$ cat src/rtl/pipelined_adder_sub.sv
// Pipelined adder/subtractor with a valid/ready handshake. Each stage adds one CW-bit chunk
// and hands its carry to the next stage; the last stage also derives overflow and saturates.
module pipelined_adder_sub #(
  parameter int WIDTH  = 32,
  parameter int STAGES = 4
) (
  input  logic             clk,
  input  logic             rst_n,
  input  logic             in_valid,
  output logic             in_ready,
  input  logic [WIDTH-1:0] a,
  input  logic [WIDTH-1:0] b,
  input  logic             cin,
  input  logic             sub,
  input  logic             sat,
  output logic             out_valid,
  input  logic             out_ready,
  output logic [WIDTH-1:0] sum,
  output logic             cout,
  output logic             ovf
);

  localparam int CW   = WIDTH / STAGES;
  localparam int LAST = STAGES - 1;

  logic             adv;

  // Per-stage inputs: stage 0 takes the port operands, later stages take the previous registers
  logic             v_src    [STAGES];
  logic [WIDTH-1:0] a_src    [STAGES];
  logic [WIDTH-1:0] bp_src   [STAGES];
  logic [WIDTH-1:0] psum_src [STAGES];
  logic             c_src    [STAGES];
  logic             sat_src  [STAGES];

  logic [WIDTH-1:0] psum_d   [STAGES];
  logic             c_d      [STAGES];

  logic             v_q      [STAGES];
  logic [WIDTH-1:0] a_q      [STAGES];
  logic [WIDTH-1:0] bp_q     [STAGES];
  logic [WIDTH-1:0] psum_q   [STAGES];
  logic             c_q      [STAGES];
  logic             sat_q    [STAGES];
  logic             ovf_q;

  logic [WIDTH-1:0] res_d;
  logic             ovf_d;

  generate
    for (genvar gi = 0; gi < STAGES; gi++) begin : g_stage
      if (gi == 0) begin : g_head
        assign v_src[gi]    = in_valid;
        assign a_src[gi]    = a;
        assign bp_src[gi]   = sub ? ~b : b;
        assign c_src[gi]    = sub | cin;
        assign sat_src[gi]  = sat;
        assign psum_src[gi] = '0;
      end else begin : g_body
        assign v_src[gi]    = v_q[gi-1];
        assign a_src[gi]    = a_q[gi-1];
        assign bp_src[gi]   = bp_q[gi-1];
        assign c_src[gi]    = c_q[gi-1];
        assign sat_src[gi]  = sat_q[gi-1];
        assign psum_src[gi] = psum_q[gi-1];
      end

      logic [CW:0]      chunk;
      logic [WIDTH-1:0] merged;

      assign chunk = {1'b0, a_src[gi][gi*CW +: CW]}
                   + {1'b0, bp_src[gi][gi*CW +: CW]}
                   + {{CW{1'b0}}, c_src[gi]};

      always_comb begin
        merged                = psum_src[gi];
        merged[gi*CW +: CW]   = chunk[CW-1:0];
      end

      assign psum_d[gi] = merged;
      assign c_d[gi]    = chunk[CW];
    end
  endgenerate

  // Overflow uses the effective B operand, so subtract overflow falls out of the same rule
  assign ovf_d = (a_src[LAST][WIDTH-1] == bp_src[LAST][WIDTH-1]) &&
                 (psum_d[LAST][WIDTH-1] != a_src[LAST][WIDTH-1]);

  assign res_d = (sat_src[LAST] && ovf_d)
               ? (a_src[LAST][WIDTH-1] ? {1'b1, {(WIDTH-1){1'b0}}} : {1'b0, {(WIDTH-1){1'b1}}})
               : psum_d[LAST];

  always_ff @(posedge clk or negedge rst_n) begin
    if (!rst_n) begin
      for (int k = 0; k < STAGES; k++) begin
        v_q[k]    <= 1'b0;
        a_q[k]    <= '0;
        bp_q[k]   <= '0;
        psum_q[k] <= '0;
        c_q[k]    <= 1'b0;
        sat_q[k]  <= 1'b0;
      end
      ovf_q <= 1'b0;
    end else if (adv) begin
      for (int k = 0; k < STAGES; k++) begin
        v_q[k]    <= v_src[k];
        a_q[k]    <= a_src[k];
        bp_q[k]   <= bp_src[k];
        psum_q[k] <= (k == LAST) ? res_d : psum_d[k];
        c_q[k]    <= c_d[k];
        sat_q[k]  <= sat_src[k];
      end
      ovf_q <= ovf_d;
    end
  end

  // Whole pipeline moves in lockstep; a stalled output freezes every stage
  assign adv       = !v_q[LAST] || out_ready;
  assign in_ready  = adv;
  assign out_valid = v_q[LAST];
  assign sum       = psum_q[LAST];
  assign cout      = c_q[LAST];
  assign ovf       = ovf_q;

endmodule

$ cat config.mk
export PLATFORM = asap7
export DESIGN_NAME = pipelined_adder_sub
export DESIGN_NICKNAME = d
export VERILOG_FILES = /design/src/rtl/pipelined_adder_sub.sv
export SDC_FILE = /design/constraint.sdc
export NUM_CORES = 1
export LEC_CHECK = 0
export ABC_AREA = 1
export BUFFER_PORTS_ARGS = -buffer_cell BUFx2_ASAP7_75t_R
export CAP_MARGIN = 10
export CORE_ASPECT_RATIO = 1.1
export CORE_MARGIN = 1
export CORE_UTILIZATION = 60
export CORNER = TC
export CTS_BUF_LIST = BUFx16f_ASAP7_75t_R
export DETAILED_ROUTE_END_ITERATION = 8
export GPL_TIMING_DRIVEN = 1
export PLACE_DENSITY = 0.79
export SYNTH_ARGS = -nofsm -noshare
export SYNTH_HDL_FRONTEND = slang
export SYNTH_SLANG_ARGS = --single-unit
export TNS_END_PERCENT = 100
$ cat constraint.sdc
# times in ps, capacitances in fF
create_clock -name clk -period 1080 [get_ports clk]
set_input_delay 162 -clock clk [delete_from_list [all_inputs] [get_ports clk]]
set_output_delay 162 -clock clk [all_outputs]
set_load 0.5 [all_outputs]
# --- Yosys cells after proc, flatten, opt, wreduce, memory -nomap -nowiden ---
# Cells that the tools add are included.
# Widths: inputs -> output; s select.
totals:
  in_bits: 71
  mem_bits_rw: 0
  word_cells: 41
  register_bits: 284
  memories: 0
  romBits: 0
  output_inout_bits: 36
  latchBits: 0
op_classes:
  n_shift: 0
  n_div: 0
  n_mul: 0
  add_sub_neg: 8
  mux: 3
  bitwise_logic: 2
  order_cmp: 0
  eq_ne: 2
  n_reduce_logical: 4
op_table:
  columns: ["cell", "n"]
  rows:
  - ["$mux 32", 3]
  - ["$add 8x8->9", 4]
  - ["$add 9x1->9", 4]
  - ["$not 32->32", 1]
  - ["$logic_and 1x1->1", 2]
  - ["$eq 1x1->1", 1]
  - ["$logic_not 1->1", 1]
  - ["$logic_or 1x1->1", 1]
  - ["$ne 1x1->1", 1]
  - ["$or 1x1->1", 1]

# --- Longest topological paths before layout ---
logic_depth:
  depth_word: 6
  ltp_mapped: 13
  mapped_depth_nobuf: 11

# --- Worst setup path after synthesis ---
# OpenSTA, ideal clock, no wires.
synth_timing:
  path_kind: "input to register"
  from: "in sub"
  to: "reg psum_q (netlist bit g_stage[1].merged[3])"
  t_required_ps: 1053.2
  slack_ps: 563.6
  n_path_buf: 3
  t_arrival_ps: 489.5
  setup_time_ps: 26.8
  path_stages: 11
  path_cell_list: "BUFx6f -> BUFx3 -> BUFx2 -> XNOR2x2 -> FAx1 -> AND2x2 -> AOI21x1 -> AOI21x1 -> FAx1 -> AO21x1 -> OAI21x1"
synth_via:
  elab_chain_cells: 3
  elab_cells_between_ends: 4
  cone_classes: "add/sub: 2; mux: 1; bitwise: 1"
synth_rtl:
  columns: ["item", "line", "rtl"]
  rows:
  - ["start: declaration", "14", "input logic sub,"]
  - ["$mux 32", "55", "assign bp_src[gi] = sub ? ~b : b;"]
  - ["$add 8x8->9", "72", "+ {1'b0, bp_src[gi][gi*CW +: CW]}"]
  - ["$add 9x1->9 *", "73", "+ {{CW{1'b0}}, c_src[gi]};"]
  - ["end signal: indexed assignment", "109", "psum_q[k] <= (k == LAST) ? res_d : psum_d[k];"]
  - ["end: declaration", "42", "logic [WIDTH-1:0] psum_q [STAGES];"]
# Mark *: on every way between the ends. The rest lies on a longest branch, timed or not.
# A chain may end at the register's enable or synchronous reset.

# --- Worst setup path in the final report ---
# Ends and elaborated chain as after synthesis.

==> reports/results.ini <==
[synth]
netlist_area_um2 = 151.5
synth-warning-count = 1
synth-simple-area-share_pct = 15.74
syn_inst = 1031
synth-xor-area-share_pct = 6.908
yosys.area.top_type = DFFASRHQNx1
synthAdderAreaFrac_pct = 1.520
synth_top_area_share_pct = 47.03
synth-compound-area-share_pct = 21.49
postSynthRegisterBits = 188
yosysSeqAreaShare_pct = 47.03
synth_comb_area_leader = compound AO/OA/AOI/OAI gates
avgSynthCellArea_um2 = 0.1470
synth.distinct_cells = 35
ys_top_cells_by_area = DFFASRHQNx1, AO21x1, NOR2x1

[sta]
fmax_ghz = 2.044
skew_ps = 8.189
finalCritPeriodShare_pct = 45.30
period_minus_slack_ps = 489.3
hold_viol_final = 0
relSlewSlack_pct = -6.131
grt_setup_unrepaired = false
final-setup-viol-count = 0
setup_tns_ps = 0
maxSlewViolCount = 57
tightest_slew_ps = 339.6

[routing]
vias = 9140
drtIter0Drc = 304
wl_m4_um = 204
drt-pass1-iter-count = 3
final_antenna_net_count = 0
route.m3.wl_mm = 1.099
m2Wirelength_um = 941
wl_mm = 2.312
vias_per_cell = 6.383
drc = 0
routedWlPerCell_um = 1.615
top_layer = M5

[status]
outcome = finished, violations left
violations = max-slew violations

[worst_hold_path]
hold_start = c_q[2]
hold_class = flip-flop to flip-flop

[layout]
finalNonFillerCells = 1432
fin_util_pct = 69.58
antennaDiodeCount = 0
synthToLayoutAreaGrowth_pct = 14.34
fin_nets = 1378
drive_gt1_share_pct = 21.91

[critical_path]
worstPathArrival_ps = 521
criticalPathCategory = input pin to flip-flop
startpoint = sub
r2r_start = out_valid
worstPathRequired_ps = 1111
end_kind = flip-flop
startpoint_type = input pin
cp_max_fo = 35

[die]
die_width_um = 17.15
ios = 107
fp.dieH_um = 18.67
dieArea_um2 = 320.2
fp.coreArea_um2 = 249.0
initial_core_util_pct = 60.86
fp-row-count = 61

[power]
p_leak_nw = 105.0
p_per_area_nw_per_um2 = 6612
peakVddDrop_uv = 2831

[clock_tree]
clockBufferDepth = 2
cts_root_buf = BUFx16f
htreeDepth = 4
clock_latency_ps = 63
cts_tree = done
cts_hold_buf = 0
cts_setup_buffers = 0
cts_resized = 0
clk_pin_slew_worst_paths_ps = 12
cts_made_buffers = 17
cts_sinks = 188

[placed_design]
port_buffers = 106
post-place-cells = 1400
gp_congestion = 0.5570
post-dp-hpwl_mm = 1.669

[flow_run]
drv_cap = 0

[grt]
grt_pass1_wl_mm = 4.033
grt_pass1_vias = 8592
grt.overflow.total = 0
grt_max_degree = 121
grt_usage_pct = 9.327

==> worst max-delay path: stages <==
cell	delay, ps
BUFx2	74
XNOR2x2	61
FAx1	54
AND2x2	39
AOI21x1	11
AOI21x1	25
FAx1	47
AO21x1	29
OAI21x1	9
==> area by class of cell <==
type / instances / area (um^2)
clock buffers: 17 / 5.453
well taps: 122 / 3.558
inverters: 130 / 5.774
repair buffers: 115 / 8.558
fillers: 1303 / 75.76
tie cells: 188 / 8.223
flip-flops and latches: 188 / 71.27
multi-input cells: 657 / 69.20
clock inverters: 15 / 1.239
==> worst paths after layout <==
kind	to	slack, ps	depth (start not counted)
max	g_stage[1].merged[3]	591	9
min	c_q[2]	57	1
min reg2reg	c_q[2]	57	1
min in group asynchronous	a_q[114]	126	1
max reg2reg	g_stage[3].merged[20]	665	5
max in group asynchronous	bp_q[94]	746	2
==> power breakdown <==
group,switching (mW),internal (mW),leakage [nW]
Sequential,0.0692,0.339,33.0
Combinational,0.300,0.242,62.3
Clock,0.0825,0.112,9.73
Total,0.452,0.694,105
==> placed cells by master (no fill, tap or decap), drive strengths merged <==
cell / count
AOI21: 55
CKINVDC: 1
XOR2: 49
AOI22: 1
AND3: 1
MAJ: 2
TIEHI: 188
XNOR2: 16
OAI22: 4
OR2: 1
AND2: 61
INV: 144
AO21: 160
OA21: 8
BUF: 132
FA: 10
NOR2: 138
NAND2: 48
DFFASRHQN: 188
OR3: 2
NOR3: 4
OAI21: 90
NAND3: 6
OA211: 1
==> synthesized netlist by cell type <==
cell type / number
INVx2: 1
AOI22x1: 1
INVx3: 1
FAx1: 10
NAND2x1: 46
OR2x2: 1
INVx1: 128
NAND2x2: 2
BUFx4f: 1
XOR2x1: 2
TIEHIx1: 1
BUFx3: 1
AND2x2: 61
NOR2x2: 3
XOR2x2: 47
AOI21x1: 55
BUFx12f: 3
BUFx6f: 5
BUFx16f: 1
AO21x1: 160
OR3x1: 2
OA211x2: 1
XNOR2x2: 15
OAI22x1: 4
DFFASRHQNx1: 188
OAI21x1: 90
NOR3x1: 4
BUFx4: 2
AND3x1: 1
BUFx2: 42
NAND3x1: 6
OA21x2: 8
MAJx2: 2
XNOR2x1: 1
NOR2x1: 135
==> sequential cells by signal (all words and copies together) (netlist names) <==
name and count:
bp_q 48, g_stage.merged 48, v_q 3, ovf 1
out_valid 1, sum 32, cout 1, a_q 48
sat_q 3, c_q 3
==> cells by family after synthesis <==
kind of cell	Yosys count
compound gates	319
simple gates	261
flops	188
buf+inv	185
xor+xnor	65
fa+ha+maj	12
other cells	1
==> stage by stage <==
step	hold slack [ps]	area, um^2	worst slack [ps]	total power, mW
global route	57.97	173.3	577.9	1.193
floorplan	54.67	159.7	563.6	0.9096
detailed placement	57.33	166.6	532.2	0.9571
global placement	56.54	166.6	539.0	0.9480
finish	56.99	173.3	590.7	1.146
CTS	57.00	173.3	592.1	1.151
==> layer usage <==
layer | up-vias | track usage [%]
M1 | 3580 | -
M2 | 5054 | 23.52
M3 | 446 | 17.47
M4 | 60 | 2.826
M5 | 0 | 2.493
M6 | 0 | 0
M7 | - | 0
No activity file was read; power rests on OpenSTA's default activity.
